Note: the PDK is modified. The flow below ran on ASAP7 with modified .lib files, in which the cells' delays, pin capacitances and power were randomly rescaled. The results are therefore not those of the original ASAP7. The other PDK files (.lef, .gds, wire RC) are unchanged.

$ cat config.mk
export PLATFORM = asap7
export DESIGN_NAME = stat_accumulator_flat
export DESIGN_NICKNAME = d
export VERILOG_FILES = /design/src/rtl/stat_accumulator_if.sv /design/src/rtl/stat_accumulator.sv /design/src/flat_wrapper.sv
export SDC_FILE = /design/constraint.sdc
export NUM_CORES = 1
export LEC_CHECK = 0
export BUFFER_PORTS_ARGS = -buffer_cell BUFx2_ASAP7_75t_R
export CAP_MARGIN = 20
export CORE_MARGIN = 1
export CORE_UTILIZATION = 45
export CORNER = WC
export CTS_CLUSTER_SIZE = 14
export DETAILED_ROUTE_END_ITERATION = 10
export PLACE_DENSITY = 0.73
export SLEW_MARGIN = 0
export SYNTH_ARGS = -nofsm -noshare
export SYNTH_HDL_FRONTEND = slang
export SYNTH_SLANG_ARGS = --single-unit
export WC_NLDM_LIB_FILES = /design/modified/asap7sc7p5t_AO_RVT_SS_nldm_211120.lib /design/modified/asap7sc7p5t_INVBUF_RVT_SS_nldm_220122.lib /design/modified/asap7sc7p5t_OA_RVT_SS_nldm_211120.lib /design/modified/asap7sc7p5t_SIMPLE_RVT_SS_nldm_211120.lib /design/modified/asap7sc7p5t_SEQ_RVT_SS_nldm_220123.lib
$ cat constraint.sdc
# times in ps, capacitances in fF
create_clock -name CLK -period 1290 [get_ports CLK]
set_input_delay 64.5 -clock CLK [delete_from_list [all_inputs] [get_ports CLK]]
set_output_delay 64.5 -clock CLK [all_outputs]
set_load 0.5 [all_outputs]
$ cat src/rtl/stat_accumulator_if.sv
// rtl/stat_accumulator_if.sv - sample/result bundle between the statistics engine and its driver
interface stat_accumulator_if #(
  parameter int WIDTH = 8
);
  logic             START;
  logic             DATA_valid;
  logic [WIDTH-1:0] DATA_in;
  logic             LAST;
  logic             BUSY;
  logic             DONE;
  logic [WIDTH-1:0] MAX_out;
  logic [WIDTH-1:0] MIN_out;
  logic [WIDTH-1:0] AVG_out;
  logic             FLAG_bit;
  logic             FLAG_load;

  modport master (
    output START, DATA_valid, DATA_in, LAST,
    input  BUSY, DONE, MAX_out, MIN_out, AVG_out, FLAG_bit, FLAG_load
  );

  modport slave (
    input  START, DATA_valid, DATA_in, LAST,
    output BUSY, DONE, MAX_out, MIN_out, AVG_out, FLAG_bit, FLAG_load
  );
endinterface

$ cat src/rtl/stat_accumulator.sv
// rtl/stat_accumulator.sv - burst max/min/sum tracker with bit-serial restoring floor-average divider
module stat_accumulator #(
  parameter int WIDTH   = 8,
  parameter int COUNT_W = 8
) (
  input  logic              CLK,
  input  logic              RESET,
  stat_accumulator_if.slave bus
);
  localparam int SUM_W  = WIDTH + COUNT_W;
  localparam int STEP_W = $clog2(SUM_W + 1);
  localparam logic [STEP_W-1:0] LAST_STEP = STEP_W'(SUM_W);

  typedef enum logic [1:0] {
    S_IDLE,
    S_ACCUM,
    S_DIVIDE,
    S_DONE
  } state_t;

  state_t             state_q, state_d;
  logic [WIDTH-1:0]   run_max_q, run_max_d;
  logic [WIDTH-1:0]   run_min_q, run_min_d;
  logic [SUM_W-1:0]   sum_q, sum_d;
  logic [COUNT_W-1:0] count_q, count_d;
  logic [SUM_W-1:0]   quo_q, quo_d;
  logic [COUNT_W-1:0] rem_q, rem_d;
  logic [STEP_W-1:0]  step_q, step_d;
  logic [WIDTH-1:0]   max_q, max_d;
  logic [WIDTH-1:0]   min_q, min_d;
  logic [WIDTH-1:0]   avg_q, avg_d;
  logic [COUNT_W:0]   trial;
  logic               accept;
  logic               flag_bit;

  always_ff @(posedge CLK or posedge RESET) begin
    if (RESET) begin
      state_q   <= S_IDLE;
      run_max_q <= '0;
      run_min_q <= '0;
      sum_q     <= '0;
      count_q   <= '0;
      quo_q     <= '0;
      rem_q     <= '0;
      step_q    <= '0;
      max_q     <= '0;
      min_q     <= '0;
      avg_q     <= '0;
    end else begin
      state_q   <= state_d;
      run_max_q <= run_max_d;
      run_min_q <= run_min_d;
      sum_q     <= sum_d;
      count_q   <= count_d;
      quo_q     <= quo_d;
      rem_q     <= rem_d;
      step_q    <= step_d;
      max_q     <= max_d;
      min_q     <= min_d;
      avg_q     <= avg_d;
    end
  end

  always_comb begin
    state_d   = state_q;
    run_max_d = run_max_q;
    run_min_d = run_min_q;
    sum_d     = sum_q;
    count_d   = count_q;
    quo_d     = quo_q;
    rem_d     = rem_q;
    step_d    = step_q;
    max_d     = max_q;
    min_d     = min_q;
    avg_d     = avg_q;
    trial     = '0;
    accept    = 1'b0;
    flag_bit  = 1'b0;

    unique case (state_q)
      S_IDLE: begin
        if (bus.START) begin
          state_d   = S_ACCUM;
          run_max_d = '0;
          run_min_d = '1;
          sum_d     = '0;
          count_d   = '0;
        end
      end
      S_ACCUM: begin
        if (bus.DATA_valid) begin
          // A saturated counter drops the sample but still lets LAST close the burst
          if (count_q != {COUNT_W{1'b1}}) begin
            accept   = 1'b1;
            flag_bit = (bus.DATA_in > run_max_q);
            if (bus.DATA_in > run_max_q) run_max_d = bus.DATA_in;
            if (bus.DATA_in < run_min_q) run_min_d = bus.DATA_in;
            sum_d   = sum_q + {{COUNT_W{1'b0}}, bus.DATA_in};
            count_d = count_q + COUNT_W'(1);
          end
          if (bus.LAST) begin
            state_d = S_DIVIDE;
            quo_d   = sum_d;
            rem_d   = '0;
            step_d  = '0;
          end
        end
      end
      S_DIVIDE: begin
        if (step_q == LAST_STEP) begin
          state_d = S_DONE;
          max_d   = run_max_q;
          min_d   = run_min_q;
          avg_d   = quo_q[WIDTH-1:0];
        end else begin
          // quo_q shifts the dividend out of its top while quotient bits enter at the bottom
          trial = {rem_q, quo_q[SUM_W-1]};
          if (trial >= {1'b0, count_q}) begin
            rem_d = trial[COUNT_W-1:0] - count_q;
            quo_d = {quo_q[SUM_W-2:0], 1'b1};
          end else begin
            rem_d = trial[COUNT_W-1:0];
            quo_d = {quo_q[SUM_W-2:0], 1'b0};
          end
          step_d = step_q + STEP_W'(1);
        end
      end
      S_DONE: begin
        state_d = S_IDLE;
      end
      default: begin
        state_d = S_IDLE;
      end
    endcase
  end

  assign bus.BUSY      = (state_q != S_IDLE);
  assign bus.DONE      = (state_q == S_DONE);
  assign bus.MAX_out   = max_q;
  assign bus.MIN_out   = min_q;
  assign bus.AVG_out   = avg_q;
  assign bus.FLAG_load = accept;
  assign bus.FLAG_bit  = flag_bit;
endmodule

$ cat src/flat_wrapper.sv
// flat-port wrapper written by rule: the top's interface ports become plain ports
module stat_accumulator_flat 
#(
  parameter int WIDTH   = 8,
  parameter int COUNT_W = 8
)
  (CLK, RESET, bus_START, bus_DATA_valid, bus_DATA_in, bus_LAST, bus_BUSY, bus_DONE, bus_MAX_out, bus_MIN_out, bus_AVG_out, bus_FLAG_bit, bus_FLAG_load);
  stat_accumulator_if #(.WIDTH(WIDTH)) bus_i ();
  input  logic CLK;
  input  logic RESET;
  input wire logic [$bits(bus_i.START)-1:0] bus_START;
  input wire logic [$bits(bus_i.DATA_valid)-1:0] bus_DATA_valid;
  input wire logic [$bits(bus_i.DATA_in)-1:0] bus_DATA_in;
  input wire logic [$bits(bus_i.LAST)-1:0] bus_LAST;
  output wire logic [$bits(bus_i.BUSY)-1:0] bus_BUSY;
  output wire logic [$bits(bus_i.DONE)-1:0] bus_DONE;
  output wire logic [$bits(bus_i.MAX_out)-1:0] bus_MAX_out;
  output wire logic [$bits(bus_i.MIN_out)-1:0] bus_MIN_out;
  output wire logic [$bits(bus_i.AVG_out)-1:0] bus_AVG_out;
  output wire logic [$bits(bus_i.FLAG_bit)-1:0] bus_FLAG_bit;
  output wire logic [$bits(bus_i.FLAG_load)-1:0] bus_FLAG_load;
  assign bus_i.START = bus_START;
  assign bus_i.DATA_valid = bus_DATA_valid;
  assign bus_i.DATA_in = bus_DATA_in;
  assign bus_i.LAST = bus_LAST;
  assign bus_BUSY = bus_i.BUSY;
  assign bus_DONE = bus_i.DONE;
  assign bus_MAX_out = bus_i.MAX_out;
  assign bus_MIN_out = bus_i.MIN_out;
  assign bus_AVG_out = bus_i.AVG_out;
  assign bus_FLAG_bit = bus_i.FLAG_bit;
  assign bus_FLAG_load = bus_i.FLAG_load;
  stat_accumulator #(.WIDTH(WIDTH), .COUNT_W(COUNT_W)) u_core (.CLK(CLK), .RESET(RESET), .bus(bus_i));
endmodule
$ cat asap7_excerpts/config.mk
# From asap7/config.mk (excerpt)
# A value set with ?= is a default, which the design's own settings replace.
export DONT_USE_CELLS          = *x1p*_ASAP7* *xp*_ASAP7*
export DONT_USE_CELLS          += SDF* ICG*
export IO_PLACER_H             ?= M4
export IO_PLACER_V             ?= M5
export MIN_ROUTING_LAYER       ?= M2
export MIN_CLK_ROUTING_LAYER   ?= M4
export MAX_ROUTING_LAYER       ?= M7
$ cat asap7_excerpts/tech.lef
# From asap7/lef/asap7_tech_1x_201209.lef (excerpt)
LAYER M2
  TYPE ROUTING ;
  DIRECTION HORIZONTAL ;
  WIDTH 0.018 ;
  PITCH 0.045 0.036 ;
END M2
LAYER M3
  TYPE ROUTING ;
  DIRECTION VERTICAL ;
  PITCH 0.036 ;
  WIDTH 0.018 ;
END M3
LAYER M4
  TYPE ROUTING ;
  DIRECTION HORIZONTAL ;
  PITCH 0.048 ;
  WIDTH 0.024 ;
END M4
LAYER M5
  TYPE ROUTING ;
  DIRECTION VERTICAL ;
  PITCH 0.048 ;
  WIDTH 0.024 ;
END M5
LAYER M6
  TYPE ROUTING ;
  DIRECTION HORIZONTAL ;
  PITCH 0.064 ;
  WIDTH 0.032 ;
END M6
LAYER M7
  TYPE ROUTING ;
  DIRECTION VERTICAL ;
  PITCH 0.064 ;
  WIDTH 0.032 ;
  TYPE ROUTING ;
  DIRECTION VERTICAL ;
END M7
# From asap7/lef/asap7sc7p5t_28_R_1x_220121a.lef (excerpt)
SITE asap7sc7p5t
  CLASS CORE ;
  SIZE 0.054 BY 0.270 ;
END asap7sc7p5t
$ cat asap7_excerpts/setRC.tcl
# From asap7/setRC.tcl (excerpt)
# Resistance in kohm and capacitance in fF, per um of wire. Final timing uses extracted values instead.
set_layer_rc -layer M2 -resistance 4.62311E-02 -capacitance 1.84542E-01
set_layer_rc -layer M3 -resistance 3.63251E-02 -capacitance 1.53955E-01
set_layer_rc -layer M4 -resistance 2.03083E-02 -capacitance 1.89434E-01
set_layer_rc -layer M5 -resistance 1.93005E-02 -capacitance 1.71593E-01
set_layer_rc -layer M6 -resistance 1.18619E-02 -capacitance 1.76146E-01
set_layer_rc -layer M7 -resistance 1.25311E-02 -capacitance 1.47030E-01
set_wire_rc -signal -resistance 3.23151E-02 -capacitance 1.73323E-01
set_wire_rc -clock -resistance 5.13971E-02 -capacitance 1.44549E-01
$ cat asap7_excerpts/modified/cells.lib
/* modified .lib: these are not the original PDK's values */
/* An excerpt, not the whole library; the values are the modified ones that the flow read. Cells:
   for some kinds of gate, the type with the most total area after synthesis of run 1. Some cells of
   the worst setup path after synthesis of run 1 are included. Some of that path's arcs have their
   delay table, with only the index points near the path's slews and loads. Where several tables fit
   an arc's edges, the slowest sets its delay; tables that set no delay on this path are left out.
   Further tables are examples, with their first few index points only. Units and nominal
   conditions, the same in each file, are given once. Other cells, attributes and tables are
   omitted. */
/* /design/modified/asap7sc7p5t_AO_RVT_SS_nldm_211120.lib (modified) */
library (asap7sc7p5t_AO_RVT_SS_nldm_211120) {
  delay_model : table_lookup;
  capacitive_load_unit (1,ff);
  leakage_power_unit : "1pW";
  time_unit : "1ps";
  voltage_unit : "1V";
  input_threshold_pct_fall : 50;
  input_threshold_pct_rise : 50;
  nom_voltage : 0.63;
  output_threshold_pct_fall : 50;
  output_threshold_pct_rise : 50;
  slew_lower_threshold_pct_fall : 10;
  slew_lower_threshold_pct_rise : 10;
  slew_upper_threshold_pct_fall : 90;
  slew_upper_threshold_pct_rise : 90;
  lu_table_template (delay_template_7x7_x1) {
    variable_1 : input_net_transition;
    variable_2 : total_output_net_capacitance;
  }
  cell (AO21x1_ASAP7_75t_R) {
    area : 0.08748;
    leakage_power () {
      value : 1850.86;
    }
    pin (Y) {
      direction : output;
      function : "(A1 * A2) + (B)";
    }
    pin (A1) {
      direction : input;
      capacitance : 0.529941;
    }
    pin (A2) {
      direction : input;
      capacitance : 0.5441;
    }
    pin (B) {
      direction : input;
      capacitance : 0.545015;
    }
  }
  cell (AO32x1_ASAP7_75t_R) {
    area : 0.11664;
    pin (Y) {
      direction : output;
      function : "(A1 * A2 * A3) + (B1 * B2)";
      timing () {
        related_pin : "A3";
        timing_sense : positive_unate;
        timing_type : combinational;
        when : "(A1 * A2 * B1 * !B2)";
        cell_rise (delay_template_7x7_x1) {
          index_1 ("10, 20, 40, 80");
          index_2 ("0.72, 1.44");
          values ( \
            "43.5814, 51.028", \
            "46.2782, 53.7176", \
            "51.0605, 58.5128", \
            "58.8057, 66.4621" \
          );
        }
      }
    }
    pin (A1) {
      direction : input;
      capacitance : 0.480987;
    }
    pin (A2) {
      direction : input;
      capacitance : 0.39434;
    }
    pin (A3) {
      direction : input;
      capacitance : 0.444089;
    }
    pin (B1) {
      direction : input;
      capacitance : 0.427854;
    }
    pin (B2) {
      direction : input;
      capacitance : 0.384287;
    }
  }
}
/* /design/modified/asap7sc7p5t_INVBUF_RVT_SS_nldm_220122.lib (modified) */
library (asap7sc7p5t_INVBUF_RVT_SS_nldm_211120) {
  lu_table_template (delay_template_7x7_x1) {
    variable_1 : input_net_transition;
    variable_2 : total_output_net_capacitance;
  }
  power_lut_template (power_template_7x7_x1) {
    variable_1 : input_transition_time;
    variable_2 : total_output_net_capacitance;
  }
  cell (BUFx2_ASAP7_75t_R) {
    area : 0.0729;
    leakage_power () {
      value : 1980.2;
    }
    pin (Y) {
      direction : output;
      function : "A";
      timing () {
        related_pin : "A";
        timing_sense : positive_unate;
        timing_type : combinational;
        cell_rise (delay_template_7x7_x1) {
          index_1 ("20, 40");
          index_2 ("1.44, 2.88, 5.76");
          values ( \
            "57.7012, 67.8789, 86.541", \
            "70.8349, 81.0521, 99.7316" \
          );
        }
      }
      internal_power () {
        related_pin : "A";
        rise_power (power_template_7x7_x1) {
          index_1 ("5, 10");
          index_2 ("1.44, 2.88");
          values ( \
            "0.214986, 0.224778", \
            "0.212014, 0.221478" \
          );
        }
      }
    }
    pin (A) {
      direction : input;
      capacitance : 0.491305;
    }
  }
  cell (INVx1_ASAP7_75t_R) {
    area : 0.04374;
    leakage_power () {
      value : 799.089;
    }
    pin (Y) {
      direction : output;
      function : "!A";
      timing () {
        related_pin : "A";
        timing_sense : negative_unate;
        timing_type : combinational;
        cell_fall (delay_template_7x7_x1) {
          index_1 ("20, 40, 80, 160, 320");
          index_2 ("0.72, 1.44, 2.88");
          values ( \
            "23.5787, 30.5559, 42.9379", \
            "31.7943, 41.6543, 56.5058", \
            "42.8775, 57.0912, 77.9292", \
            "58.0227, 77.6495, 106.364", \
            "77.663, 105.315, 145.659" \
          );
        }
      }
    }
    pin (A) {
      direction : input;
      capacitance : 0.486163;
    }
  }
}
/* /design/modified/asap7sc7p5t_OA_RVT_SS_nldm_211120.lib (modified) */
library (asap7sc7p5t_OA_RVT_SS_nldm_211120) {
  lu_table_template (delay_template_7x7_x1) {
    variable_1 : input_net_transition;
    variable_2 : total_output_net_capacitance;
  }
  cell (OA211x2_ASAP7_75t_R) {
    area : 0.11664;
    pin (Y) {
      direction : output;
      function : "(A1 * B * C) + (A2 * B * C)";
      timing () {
        related_pin : "B";
        timing_sense : positive_unate;
        timing_type : combinational;
        when : "(A1 * A2 * C)";
        cell_fall (delay_template_7x7_x1) {
          index_1 ("10, 20, 40");
          index_2 ("1.44, 2.88, 5.76");
          values ( \
            "75.0291, 83.62, 97.1194", \
            "79.4487, 88.036, 101.514", \
            "89.1423, 97.7239, 111.267" \
          );
        }
      }
    }
    pin (A1) {
      direction : input;
      capacitance : 0.348439;
    }
    pin (A2) {
      direction : input;
      capacitance : 0.37068;
    }
    pin (B) {
      direction : input;
      capacitance : 0.281005;
    }
    pin (C) {
      direction : input;
      capacitance : 0.28887;
    }
  }
  cell (OA21x2_ASAP7_75t_R) {
    area : 0.10206;
    leakage_power () {
      value : 2670.38;
    }
    pin (Y) {
      direction : output;
      function : "(A1 * B) + (A2 * B)";
    }
    pin (A1) {
      direction : input;
      capacitance : 0.395014;
    }
    pin (A2) {
      direction : input;
      capacitance : 0.418051;
    }
    pin (B) {
      direction : input;
      capacitance : 0.409338;
    }
  }
}
/* /design/modified/asap7sc7p5t_SIMPLE_RVT_SS_nldm_211120.lib (modified) */
library (asap7sc7p5t_SIMPLE_RVT_SS_nldm_211120) {
  lu_table_template (delay_template_7x7_x1) {
    variable_1 : input_net_transition;
    variable_2 : total_output_net_capacitance;
  }
  power_lut_template (power_template_7x7_x1) {
    variable_1 : input_transition_time;
    variable_2 : total_output_net_capacitance;
  }
  cell (AND2x2_ASAP7_75t_R) {
    area : 0.08748;
    leakage_power () {
      value : 2032.61;
    }
    pin (Y) {
      direction : output;
      function : "(A * B)";
      timing () {
        related_pin : "A";
        timing_sense : positive_unate;
        timing_type : combinational;
        cell_fall (delay_template_7x7_x1) {
          index_1 ("40, 80");
          index_2 ("1.44, 2.88");
          values ( \
            "84.1997, 93.6199", \
            "108.336, 118.224" \
          );
        }
      }
    }
    pin (A) {
      direction : input;
      capacitance : 0.460921;
    }
    pin (B) {
      direction : input;
      capacitance : 0.5051;
    }
  }
  cell (MAJx2_ASAP7_75t_R) {
    area : 0.13122;
    leakage_power () {
      value : 3740;
    }
    pin (Y) {
      direction : output;
      function : "(A * B) + (A * C) + (B * C)";
      timing () {
        related_pin : "B";
        timing_sense : positive_unate;
        timing_type : combinational;
        when : "(A * !C)";
        cell_fall (delay_template_7x7_x1) {
          index_1 ("40, 80, 160");
          index_2 ("1.44, 2.88");
          values ( \
            "90.9004, 100.319", \
            "109.731, 119.228", \
            "136.652, 146.677" \
          );
        }
      }
    }
    pin (A) {
      direction : input;
      capacitance : 0.394675;
    }
    pin (B) {
      direction : input;
      capacitance : 0.742823;
    }
    pin (C) {
      direction : input;
      capacitance : 0.626661;
    }
  }
  cell (NAND2x1_ASAP7_75t_R) {
    area : 0.08748;
    leakage_power () {
      value : 1325.87;
    }
    pin (Y) {
      direction : output;
      function : "(!A) + (!B)";
      timing () {
        related_pin : "A";
        timing_sense : negative_unate;
        timing_type : combinational;
        cell_rise (delay_template_7x7_x1) {
          index_1 ("5, 10");
          index_2 ("0.72, 1.44, 2.88");
          values ( \
            "18.4174, 24.2573, 35.691", \
            "20.4404, 26.3304, 37.8116" \
          );
        }
      }
    }
    pin (A) {
      direction : input;
      capacitance : 0.712172;
    }
    pin (B) {
      direction : input;
      capacitance : 0.711822;
    }
  }
  cell (NOR2x1_ASAP7_75t_R) {
    area : 0.08748;
    leakage_power () {
      value : 1339;
    }
    pin (Y) {
      direction : output;
      function : "(!A * !B)";
      timing () {
        related_pin : "A";
        timing_sense : negative_unate;
        timing_type : combinational;
        cell_rise (delay_template_7x7_x1) {
          index_1 ("5, 10, 20");
          index_2 ("0.72, 1.44, 2.88");
          values ( \
            "15.7575, 21.0121, 31.4067", \
            "17.6018, 22.8954, 33.3326", \
            "20.7945, 26.1276, 36.6284" \
          );
        }
      }
    }
    pin (A) {
      direction : input;
      capacitance : 0.921401;
    }
    pin (B) {
      direction : input;
      capacitance : 0.936541;
    }
  }
  cell (OR3x1_ASAP7_75t_R) {
    area : 0.08748;
    leakage_power () {
      value : 865.253;
    }
    pin (Y) {
      direction : output;
      function : "(A) + (B) + (C)";
      timing () {
        related_pin : "A";
        timing_sense : positive_unate;
        timing_type : combinational;
        cell_rise (delay_template_7x7_x1) {
          index_1 ("5, 10, 20");
          index_2 ("0.72, 1.44");
          values ( \
            "21.9459, 27.5056", \
            "23.9354, 29.5225", \
            "27.9031, 33.4605" \
          );
        }
      }
    }
    pin (A) {
      direction : input;
      capacitance : 0.406392;
    }
    pin (B) {
      direction : input;
      capacitance : 0.378068;
    }
    pin (C) {
      direction : input;
      capacitance : 0.378454;
    }
  }
  cell (TIEHIx1_ASAP7_75t_R) {
    area : 0.04374;
    leakage_power () {
      value : 1.47836;
    }
    pin (H) {
      direction : output;
      function : "1";
    }
  }
  cell (XNOR2x2_ASAP7_75t_R) {
    area : 0.16038;
    leakage_power () {
      value : 3673.56;
    }
    pin (Y) {
      direction : output;
      function : "(A * B) + (!A * !B)";
      timing () {
        related_pin : "B";
        timing_sense : negative_unate;
        timing_type : combinational;
        when : "!A";
        cell_rise (delay_template_7x7_x1) {
          index_1 ("20, 40");
          index_2 ("1.44, 2.88, 5.76");
          values ( \
            "84.2056, 93.6185, 110.981", \
            "94.3295, 103.758, 121.356" \
          );
        }
      }
      internal_power () {
        related_pin : "B";
        when : "!A";
        rise_power (power_template_7x7_x1) {
          index_1 ("5, 10");
          index_2 ("1.44, 2.88, 5.76");
          values ( \
            "0.58829, 0.596683, 0.604808", \
            "0.582907, 0.591124, 0.59928" \
          );
        }
      }
    }
    pin (A) {
      direction : input;
      capacitance : 0.640556;
    }
    pin (B) {
      direction : input;
      capacitance : 0.609742;
    }
  }
}
/* /design/modified/asap7sc7p5t_SEQ_RVT_SS_nldm_220123.lib (modified) */
library (asap7sc7p5t_SEQ_RVT_SS_nldm_220123) {
  lu_table_template (delay_template_7x7) {
    variable_1 : input_net_transition;
    variable_2 : total_output_net_capacitance;
  }
  power_lut_template (passive_power_template_7x1) {
    variable_1 : input_transition_time;
  }
  cell (DFFASRHQNx1_ASAP7_75t_R) {
    area : 0.37908;
    leakage_power () {
      value : 4885.36;
    }
    pin (QN) {
      direction : output;
      function : "IQN";
      timing () {
        related_pin : "CLK";
        timing_sense : non_unate;
        timing_type : rising_edge;
        cell_rise (delay_template_7x7) {
          index_1 ("5, 10, 20");
          index_2 ("1.44, 2.88");
          values ( \
            "116.123, 134.864", \
            "118.704, 137.439", \
            "123.883, 142.621" \
          );
        }
      }
    }
    pin (CLK) {
      direction : input;
      capacitance : 0.442662;
      internal_power () {
        when : "(!D * !RESETN * !SETN * !QN)";
        rise_power (passive_power_template_7x1) {
          index_1 ("5, 10");
          values ( \
            "0.382082, 0.379253" \
          );
        }
      }
    }
    pin (D) {
      direction : input;
      capacitance : 0.538367;
    }
    pin (RESETN) {
      direction : input;
      capacitance : 0.718106;
    }
    pin (SETN) {
      direction : input;
      capacitance : 1.04694;
    }
    ff (IQN,IQNN) {
      clear : "!SETN";
      clocked_on : "CLK";
      next_state : "!D";
      preset : "!RESETN";
    }
  }
}
# results with the modified .lib
# After elaboration in Yosys (flattened, before gate mapping)
# Cells that the tools add are included.
# W data, S select, Z words.
dict set report word_totals {
  out_inout_bits 28
  in_bits 13
  register_bits 95
  elab_cells 84
}
dict set report classes {
  eq_ne 13
  add_sub_neg 4
  n_mux 42
  reduce_logical 11
  n_lt_le_gt_ge 3
}
# op count
set ops {}
lappend ops {{$mux W8} 14}
lappend ops {{$mux W16} 6}
lappend ops {{$pmux W16 S2} 2}
lappend ops {{$pmux W8 S2} 4}
lappend ops {{$add A16 B8 Y16} 1}
lappend ops {{$mux W5} 3}
lappend ops {{$reduce_and A4 Y1} 3}
lappend ops {{$pmux W5 S2} 1}
lappend ops {{$reduce_and A5 Y1} 2}
lappend ops {{$ge A9 B8 Y1} 1}
lappend ops {{$add A8 B1 Y8 const B} 1}
lappend ops {{$gt A8 B8 Y1} 1}
lappend ops {{$lt A8 B8 Y1} 1}
lappend ops {{$mux W2} 4}
lappend ops {{$ne A2 B1 Y1 const B} 4}
lappend ops {{$ne A2 B2 Y1 const B} 4}
lappend ops {{$ne A8 B8 Y1 const B} 1}
lappend ops {{$pmux W2 S4} 1}
lappend ops {{$sub A8 B8 Y8} 1}
lappend ops {{$mux W1} 7}
lappend ops {{$reduce_bool A2 Y1} 3}
lappend ops {{$add A5 B1 Y5 const B} 1}
lappend ops {{$eq A5 B5 Y1 const B} 1}
lappend ops {{$eq A2 B2 Y1 const B} 2}
lappend ops {{4 further kinds} 4}

# Depth between registers and ports, before layout
# Gate-level depths: netlist of run 1.
dict set report logic_depth {
  word_depth 5
  depth_mapped 12
  ltp_nobuf 11
}

# Worst setup path after synthesis of run 1
# Ideal clock, no wire load.
dict set report synth_path {
  path_kind {reg-to-reg}
  start {register u_core.sum_q[0]}
  end {register u_core.sum_q[10]}
  path_slack_ps 348.9
  t_arrival_ps 890.5
  stages_incl_launch_ff 12
  required_time_ps 1239.4
  synth_period_minus_slack_ps 941.1
  n_path_buf 1
  path_cell_list {DFFASRHQNx1 INVx1 AND2x2 FAx1 INVx1 MAJx2 OA211x2 OA211x2 OA211x2 XNOR2x2 AO32x1 BUFx2}
}
dict set report synth_via {
  elab_chain_len 4
}
# item line
set synth_rtl {}
lappend synth_rtl {{start, declared} stat_accumulator.sv:24} ;# logic [SUM_W-1:0] sum_q, sum_d;
lappend synth_rtl {{start signal, assigned} stat_accumulator.sv:53} ;# sum_q <= sum_d;
lappend synth_rtl {{$add A16 B8 Y16} stat_accumulator.sv:98} ;# sum_d = sum_q + {{COUNT_W{1'b0}}, bus.DATA_in};
lappend synth_rtl {{$mux W16} stat_accumulator.sv:93} ;# if (count_q != {COUNT_W{1'b1}}) begin
lappend synth_rtl {{$mux W16} stat_accumulator.sv:91} ;# if (bus.DATA_valid) begin
lappend synth_rtl {{$pmux W16 S2} stat_accumulator.sv:80} ;# unique case (state_q)
# No other way between the ends. The select of a mux whose other input is x is not followed.
# A chain may end at the register's enable or synchronous reset.

# Worst setup path in the final report of run 1
dict set report layout_path {
  start {register u_core.state_q[0]}
  end {output bus_FLAG_bit}
}
dict set report layout_via {
  elab_chain_len 2
}
# item line
set layout_rtl {}
lappend layout_rtl {{start, declared} stat_accumulator.sv:21} ;# state_t state_q, state_d;
lappend layout_rtl {{start signal, assigned} stat_accumulator.sv:50} ;# state_q <= state_d;
lappend layout_rtl {{$eq A2 B1 Y1} stat_accumulator.sv:80}
lappend layout_rtl {{$mux W1} stat_accumulator.sv:80}
lappend layout_rtl {{end, declared} flat_wrapper.sv:20} ;# output wire logic [$bits(bus_i.FLAG_bit)-1:0] bus_FLAG_bit;
# No other way between the ends.

# Cells and area after synthesis of run 1, for the excerpt's cell types
# cell_type count area_um2
set synth_cells_by_type {}
lappend synth_cells_by_type {DFFASRHQNx1 95 36.013}
lappend synth_cells_by_type {BUFx2 63 4.593}
lappend synth_cells_by_type {XNOR2x2 27 4.330}
lappend synth_cells_by_type {INVx1 82 3.587}
lappend synth_cells_by_type {AND2x2 35 3.062}
lappend synth_cells_by_type {AO21x1 35 3.062}
lappend synth_cells_by_type {NAND2x1 35 3.062}
lappend synth_cells_by_type {AO32x1 22 2.566}
lappend synth_cells_by_type {OA21x2 24 2.449}
lappend synth_cells_by_type {OR3x1 25 2.187}
lappend synth_cells_by_type {OA211x2 15 1.750}
lappend synth_cells_by_type {NOR2x1 11 0.962}
lappend synth_cells_by_type {MAJx2 6 0.787}
lappend synth_cells_by_type {TIEHIx1 1 0.044}
lappend synth_cells_by_type {{types not in the excerpt (28)} 178 22.774}
lappend synth_cells_by_type {{all cells} 654 91.227}

# Slew, load and delay along the worst setup path after synthesis of run 1
# Ideal clock, no wire load.
dict set report synth_path_start {
  path_kind {reg-to-reg}
  launch_clock_arrival_ps 0.0
}
# cell_type arc edges input_transition_ps load_cap_fF cell_delay_ps
set synth_arcs {}
lappend synth_arcs {DFFASRHQNx1 {CLK to QN} {rise to rise} 0.0 1.49 114.2}
lappend synth_arcs {INVx1 {A to Y} {rise to fall} 58.9 1.34 47.3}
lappend synth_arcs {AND2x2 {A to Y} {fall to fall} 49.4 0.99 86.9}
lappend synth_arcs {FAx1 {CI to CON} {fall to rise} 28.3 1.13 67.9}
lappend synth_arcs {INVx1 {A to Y} {rise to fall} 130.0 0.74 52.9}
lappend synth_arcs {MAJx2 {B to Y} {fall to fall} 60.6 0.90 97.1}
lappend synth_arcs {OA211x2 {B to Y} {fall to fall} 31.6 1.42 85.0}
lappend synth_arcs {OA211x2 {A2 to Y} {fall to fall} 33.7 1.62 78.9}
lappend synth_arcs {OA211x2 {A2 to Y} {fall to fall} 35.1 0.55 73.2}
lappend synth_arcs {XNOR2x2 {B to Y} {fall to rise} 27.5 0.99 85.1}
lappend synth_arcs {AO32x1 {A3 to Y} {rise to rise} 31.7 0.49 46.7}
lappend synth_arcs {BUFx2 {A to Y} {rise to rise} 26.2 0.54 55.4}
dict set report synth_capture {
  t_arrival_ps 890.5
  required_time_ps 1239.4
  path_slack_ps 348.9
}

# results with the modified .lib
==> impl_metrics.env, run 1 <==
export IMPL_drc=0
export IMPL_r2r_end="u_core.sum_q[10]"
export IMPL_r2r_start="u_core.sum_q[0]"
export IMPL_cts_sinks=95
export IMPL_power_mw=0.471
export IMPL_cp_max_fo=20
export IMPL_max_stage_delay_ps=191
export IMPL_grt_pass1_wl_mm=2.90
export IMPL_portBuffers=40
export IMPL_dr_pass1_iters=4
export IMPL_yosysSeqAreaShare=0.395
export IMPL_crit_buf_inv=3
export IMPL_holdPathEnd="u_core.count_q[4]"
export IMPL_crit_chain="INVx1, AND3x1, BUFx3, AND2x4, AND2x2, BUFx2"
export IMPL_worstSetupStartpointType="flop"
export IMPL_tns_ps=0
export IMPL_cts_tree="done"
export IMPL_insertion_delay_ps=208
export IMPL_crit_start="u_core.state_q[0]"
export IMPL_start_util=0.458
export IMPL_cap_viol_max_count=0
export IMPL_reg2regPathDepth=10
export IMPL_coreArea_um2=199
export IMPL_ys_async_sr_fraction=1.00
export IMPL_hp_start="bus_START"
export IMPL_yosysTopAreaCellShare=0.395
export IMPL_synth_cell_types=42
export IMPL_cts_root_buf="BUFx4"
export IMPL_area_growth_pct=10.1
export IMPL_drt_vias_per_instance=7.28
export IMPL_setup_viol=0
export IMPL_routedWlPerCell_um=2.08
export IMPL_drtAntennaViolNets=0
export IMPL_tightestPinTransition_ps=232
export IMPL_r2r_slack_ps=334
export IMPL_grt_pass1_vias=5808
export IMPL_grt_use_total=0.0845
export IMPL_wl_m4_um=151
export IMPL_synth_cells=654
export IMPL_crit_arrival_ps=1067
export IMPL_holdCritPathClass="input port to flop"
export IMPL_rsz0062_at_grt="no"
export IMPL_dp_hpwl_mm=1.28
export IMPL_drv_slew=0
export IMPL_syn_area_per_cell_um2=0.139
export IMPL_drive_gt1_frac=0.318
export IMPL_cts_buffers=9
export IMPL_io_pins=41
export IMPL_die_w_um=16.2
export IMPL_max_slew_margin=0.274
export IMPL_die_area_um2=264
export IMPL_ys_seq_elements=95
export IMPL_post_route_period_util=0.877
export IMPL_hold_path_cell_count=5
export IMPL_yosysTopAreaCell="DFFASRHQNx1"
export IMPL_die_h_um=16.2
export IMPL_hold_viol=0
export IMPL_peakVddDrop_v=0.00121
export IMPL_diodes=0
export IMPL_wl_m2_um=676
export IMPL_synthTopCellsByArea="DFFASRHQNx1 39%, BUFx2 5.0%, XNOR2x2 4.7%"
export IMPL_cts_max_path_buffers=2
export IMPL_finalWirelength_mm=1.81
export IMPL_cp_required_ps=1226
export IMPL_netlist_area_um2=91.2
export IMPL_ys_flop_type="DFFASRHQNx1"
export IMPL_fin_nets=778
export IMPL_fin_skew_ps=16.7
export IMPL_num_rows=52
export IMPL_path_class="flop to output pin"
export IMPL_path_delay_family="simple AND/OR/NAND/NOR gates"
export IMPL_grt_overflow_total=0
export IMPL_drt_iter0_drc=161
export IMPL_slowest_stage="DFFASRHQNx1"
export IMPL_min_period_ps=1132
export IMPL_num_vias=6345
export IMPL_yosysWarnings=1
export IMPL_pwr_density_cell_mw_per_mm2=4690
export IMPL_clkTransAtPathRegs_ps=92
export IMPL_fmax_mhz=884
export IMPL_place_congestion=0.552
export IMPL_htree_levels=3
export IMPL_leakagePower_nw=1040
export IMPL_dr_wl_m3_um=946
export IMPL_grt_start_max_net_pins=39
export IMPL_cts_resized_gates=0
export IMPL_status="complete, no violations"
export IMPL_crit_path_end_kind="output pin"
-- where the power goes --
group	total [mW]	internal [mW]	switching (mW)
clock	0.0457	0.0203	0.0254
combinational	0.234	0.147	0.0866
sequential	0.191	0.167	0.0231
-- cells in the mapped netlist (14+ instances only) --
cell         count
OAI22x1         14
OR3x1           25
AND2x2          35
OA21x2          24
AOI21x1         18
BUFx2           63
NAND2x1         35
AO32x1          22
INVx1           82
OR2x2           16
DFFASRHQNx1     95
XNOR2x2         27
OA211x2         15
AO21x1          35
AND3x1          34
-- worst register-to-register path: stages (launching register included) --
cell and delay (ps):
DFFASRHQNx1 154, INVx1 54, AND2x2 93, FAx1 74, INVx1 56, MAJx2 100, OA211x2 88, OA211x2 83
OA211x2 75, XNOR2x2 90, AO32x1 49
-- cell type report --
| cell class | instances | area, um2 |
|---|---|---|
| Clock buffer | 10 | 1.04 |
| Tap cell | 104 | 3.03 |
| Fill cell | 1061 | 99.0 |
| Inverter | 82 | 3.62 |
| Clock inverter | 6 | 0.816 |
| Tie cell | 95 | 4.16 |
| Timing Repair Buffer | 74 | 5.64 |
| Sequential cell | 95 | 36.0 |
| Multi-Input combinational cell | 405 | 46.1 |
-- flip-flops by register name, indices dropped and copies added, names as in the netlist --
| name | count |
|---|---|
| u_core.bus.AVG_out | 8 |
| u_core.bus.MAX_out | 8 |
| u_core.bus.MIN_out | 8 |
| u_core.count_q | 8 |
| u_core.quo_q | 16 |
| u_core.rem_q | 8 |
| u_core.run_max_q | 8 |
| u_core.run_min_q | 8 |
| u_core.state_q | 2 |
| u_core.step_q | 5 |
| u_core.sum_q | 16 |
-- placed cells by master, fill, tap and decap left out, types with 5 or more instances in the layout --
cell type / netlist / final
DFFASRHQNx1: 95 / 95
TIEHIx1: 1 / 95
INVx1: 82 / 81
BUFx2: 63 / 65
NAND2x1: 35 / 35
AND2x2: 35 / 35
AO21x1: 35 / 35
AND3x1: 34 / 34
XNOR2x2: 27 / 27
OR3x1: 25 / 25
OA21x2: 24 / 24
AO32x1: 22 / 22
AOI21x1: 18 / 18
OR2x2: 16 / 16
OA211x2: 15 / 15
OAI22x1: 14 / 14
AND4x1: 13 / 13
NOR2x1: 11 / 11
OAI21x1: 11 / 11
AO221x1: 10 / 10
AO22x1: 9 / 9
BUFx4: 0 / 9
BUFx3: 4 / 7
MAJx2: 6 / 6
AO31x2: 6 / 6
AO211x2: 5 / 5
AO222x2: 5 / 5
-- logic make-up (layout without fill, tap and decap cells) --
kind of cell | Yosys count | after routing | synth area share
buffers and inverters | 153 | 172 | 0.0996
adder cells (fa/ha/maj) | 9 | 9 | 0.0153
AND/OR/NAND/NOR | 179 | 179 | 0.180
XOR/XNOR | 32 | 32 | 0.0564
AO/OA/AOI/OAI | 185 | 185 | 0.254
flip-flops | 95 | 95 | 0.395
other | 1 | 95 | 0.000479
-- worst max-delay path by stage --
| stage | endpoint | slack (ps) | cells after the start |
|---|---|---|---|
| 2_1_floorplan | u_core.sum_q[10] | 349 | 11 |
| 3_3_place_gp | u_core.sum_q[10] | 370 | 10 |
| 3_5_place_dp | u_core.rem_q[6] | 359 | 11 |
| 4_1_cts | bus_FLAG_bit | 155 | 6 |
| 5_1_grt | bus_FLAG_bit | 105 | 6 |
| 6_report | bus_FLAG_bit | 158 | 6 |
-- metrics by stage --
stage,area (um2),util,worst slack (ps),hold WS (ps),std cells
after floorplan,95.3,-,349,77.0,748
after global placement,96.7,0.485,370,119,830
after detailed placement,96.7,0.485,359,120,830
after CTS,100,0.503,155,2.35,869
after global routing,100,0.504,105,19.0,871
final,100,0.504,158,26.7,871
-- per-layer routing --
metal  GRT usage  up-vias  part of all wire
M3         0.180      336              0.52
M7             0        -                 0
M2         0.193     3608              0.37
M5        0.0161        0             0.020
M4        0.0205       41             0.083
M6             0        0                 0
M1             -     2360                 -
-- what timing repair did --
item,4_1_cts,5_1_grt
endpoints found under the hold margin,52,4
setup buffers,0,0
hold buffers,23,2
Power figures use the tool's default switching activity.
==> run 2: changes to the inputs <==
--- a/config.mk
+++ b/config.mk
@@ -5,14 +5,15 @@
 export SDC_FILE = /design/constraint.sdc
 export NUM_CORES = 1
 export LEC_CHECK = 0
+export ABC_AREA = 1
 export BUFFER_PORTS_ARGS = -buffer_cell BUFx2_ASAP7_75t_R
 export CAP_MARGIN = 20
 export CORE_MARGIN = 1
-export CORE_UTILIZATION = 45
+export CORE_UTILIZATION = 46
 export CORNER = WC
 export CTS_CLUSTER_SIZE = 14
 export DETAILED_ROUTE_END_ITERATION = 10
-export PLACE_DENSITY = 0.73
+export PLACE_DENSITY = 0.74
 export SLEW_MARGIN = 0
 export SYNTH_ARGS = -nofsm -noshare
 export SYNTH_HDL_FRONTEND = slang
# results with the modified .lib
==> run 2 against run 1 <==
Via count is 6.4% higher; clock skew hardly changed; setup slack better by 65 ps; critical endpoint unchanged.
==> impl_metrics.env, run 2 <==
export IMPL_status="complete, no violations"
export IMPL_drtAntennaViolNets=0
export IMPL_leakagePower_nw=1110
export IMPL_dp_hpwl_mm=1.42
export IMPL_holdCritPathClass="input port to asynchronous set/reset pin"
export IMPL_synth_cell_types=35
export IMPL_diodes=0
export IMPL_cts_buffers=9
export IMPL_place_congestion=0.588
export IMPL_tns_ps=0
export IMPL_drv_slew=0
export IMPL_worstSetupStartpointType="flop"
export IMPL_drt_iter0_drc=146
export IMPL_cp_common_cell="NOR2x2"
export IMPL_drive_gt1_frac=0.138
export IMPL_crit_buf_inv=4
export IMPL_yosysWarnings=1
export IMPL_pwr_density_cell_mw_per_mm2=4340
export IMPL_ys_seq_elements=95
export IMPL_cts_sinks=95
export IMPL_path_depth=8
export IMPL_yosysSeqAreaShare=0.363
export IMPL_reg_largest_list="u_core.quo_q x16, u_core.sum_q x16"
export IMPL_final_common_cell="NAND2x1"
export IMPL_dp_slack_ps=255
export IMPL_synth_top_cells_by_count="159 x NAND2x1, 132 x INVx1, 99 x NOR2x1"
export IMPL_yosysTopAreaCell="DFFASRHQNx1"
export IMPL_grt_m2_usage=0.192
export IMPL_peakVddDrop_v=0.00106
export IMPL_drt_vias_per_instance=6.48
export IMPL_m4_usage=0.0155
export IMPL_area_growth_pct=11.7
export IMPL_coreArea_um2=213
export IMPL_cp_max_fo=13
export IMPL_num_rows=54
export IMPL_cts_resized_gates=0
export IMPL_path_delay_family="simple AND/OR/NAND/NOR gates"
export IMPL_cts_tree="done"
export IMPL_die_area_um2=278
export IMPL_num_vias=6749
export IMPL_synthTopCellsByArea="DFFASRHQNx1 36%, NAND2x1 14%, OAI21x1 9.2%"
export IMPL_grt_overflow_total=0
export IMPL_crit_path_end_kind="output pin"
export IMPL_post_route_period_util=0.827
export IMPL_path_class="flop to output pin"
export IMPL_insertion_delay_ps=207
export IMPL_fin_skew_ps=16.7
export IMPL_rsz0062_at_grt="no"
export IMPL_cts_max_path_buffers=2
export IMPL_fin_ws_ps=223
export IMPL_synth_most_common_cell="NAND2x1"
export IMPL_grtUsagem3=0.167
export IMPL_cap_viol_max_count=0
export IMPL_max_slew_margin=0.190
export IMPL_die_w_um=16.7
export IMPL_synth_cells=788
export IMPL_tightestPinTransition_ps=259
export IMPL_finalWirelength_mm=1.82
export IMPL_netlist_area_um2=99.2
export IMPL_ys_async_sr_fraction=1.00
export IMPL_start_util=0.465
export IMPL_grt_pass1_vias=6151
export IMPL_grt_pass1_wl_mm=2.95
export IMPL_routedWlPerCell_um=1.75
export IMPL_layout_common_cells="159 x NAND2x1, 132 x INVx1, 99 x NOR2x1"
export IMPL_crit_chain="INVx2, NOR2x2, INVx3, NOR2x2, INVx4, NOR2x2, AND3x1, BUFx2"
export IMPL_cts_root_buf="BUFx4"
export IMPL_fin_nets=945
export IMPL_cp_required_ps=1226
export IMPL_dr_pass1_iters=4
export IMPL_die_h_um=16.7
export IMPL_cts_setup_buffers=0
export IMPL_clkTransAtPathRegs_ps=84
export IMPL_htree_levels=3
export IMPL_grt_use_total=0.0809
export IMPL_whs_ps=12.6
export IMPL_reg2regPathDepth=10
export IMPL_io_pins=41
export IMPL_fmax_mhz=937
export IMPL_top_usage_layer="M2"
export IMPL_syn_area_per_cell_um2=0.126
export IMPL_ys_flop_type="DFFASRHQNx1"
export IMPL_crit_arrival_ps=1002
export IMPL_max_stage_delay_ps=190
export IMPL_setup_viol=0
export IMPL_drc=0
export IMPL_grt_start_max_net_pins=49
export IMPL_utilization=0.519
export IMPL_slowest_stage="DFFASRHQNx1"
export IMPL_yosysTopAreaCellShare=0.363
export IMPL_hold_buffers=20
export IMPL_min_period_ps=1067
export IMPL_hold_viol=0
export IMPL_portBuffers=40
## run 2: cell count changes in the layout (fill, tap and decap cells not counted), moves of 14 or more
cell / before / now
AOI22x1: 2 / 17
AO32x1: 22 / 3
NAND2x1: 35 / 159
AND3x1: 34 / 2
XNOR2x2: 27 / 2
INVx1: 81 / 132
NAND3x1: 1 / 27
OA211x2: 15 / 1
OR3x1: 25 / 8
AND2x2: 35 / 2
NOR2x1: 11 / 99
OAI21x1: 11 / 78
## run 2: kinds of logic after synthesis
kind of cell	count (synthesis)	synth area share
DFF	95	0.363
other	1	0.000441
and+or+nand+nor	310	0.298
adders and majority gates	4	0.00749
xor gates and xnor gates	12	0.0194
AOI/OAI and AO/OA	197	0.224
buffers and inverters	169	0.0882
## run 2: final cells by class
cell class / instances / area [um2]
Multi-Input combinational cell: 523 / 54.4
Tie cell: 95 / 4.16
Sequential cell: 95 / 36.0
Timing Repair Buffer: 68 / 5.13
Clock buffer: 11 / 1.15
Fill cell: 1161 / 103
Clock inverter: 5 / 0.642
Tap cell: 108 / 3.15
Inverter: 137 / 6.14
## run 2: metrics by stage
step	std cells	power, mW	area [um2]
floorplan	882	0.413	103
CTS	1042	0.482	111
global placement	1006	0.437	108
finish	1042	0.481	111
detailed placement	1006	0.439	108
global route	1042	0.499	111
## run 2: path summary, 6_finish.rpt
path | startpoint | endpoint | slack [ps]
setup / recovery | u_core.state_q[1] | bus_FLAG_bit | 223
hold / removal | RESET | u_core.count_q[2] | 13
setup reg to reg | u_core.state_q[1] | u_core.quo_q[0] | 234
hold reg to reg | u_core.sum_q[7] | u_core.sum_q[7] | 129
max in group asynchronous | RESET | u_core.run_max_q[3] | 987
min in group CLK | bus_DATA_in[7] | u_core.run_min_q[0] | 21
## run 2: report_power, final
part / switching (mW) / internal (mW) / total, mW
Combinational: 0.123 / 0.128 / 0.251
Clock: 0.0238 / 0.0210 / 0.0449
Sequential: 0.0209 / 0.164 / 0.185
## run 2: worst min-delay path: cells and delay by family
kind / cells / cell delay, ps
buf+inv: 4 / 247
## run 2: per-layer routing
metal	vias to the layer above	routed length, um
M7	-	0
M6	0	0
M5	0	38
M4	41	136
M3	304	918
M2	3747	727
M1	2657	-
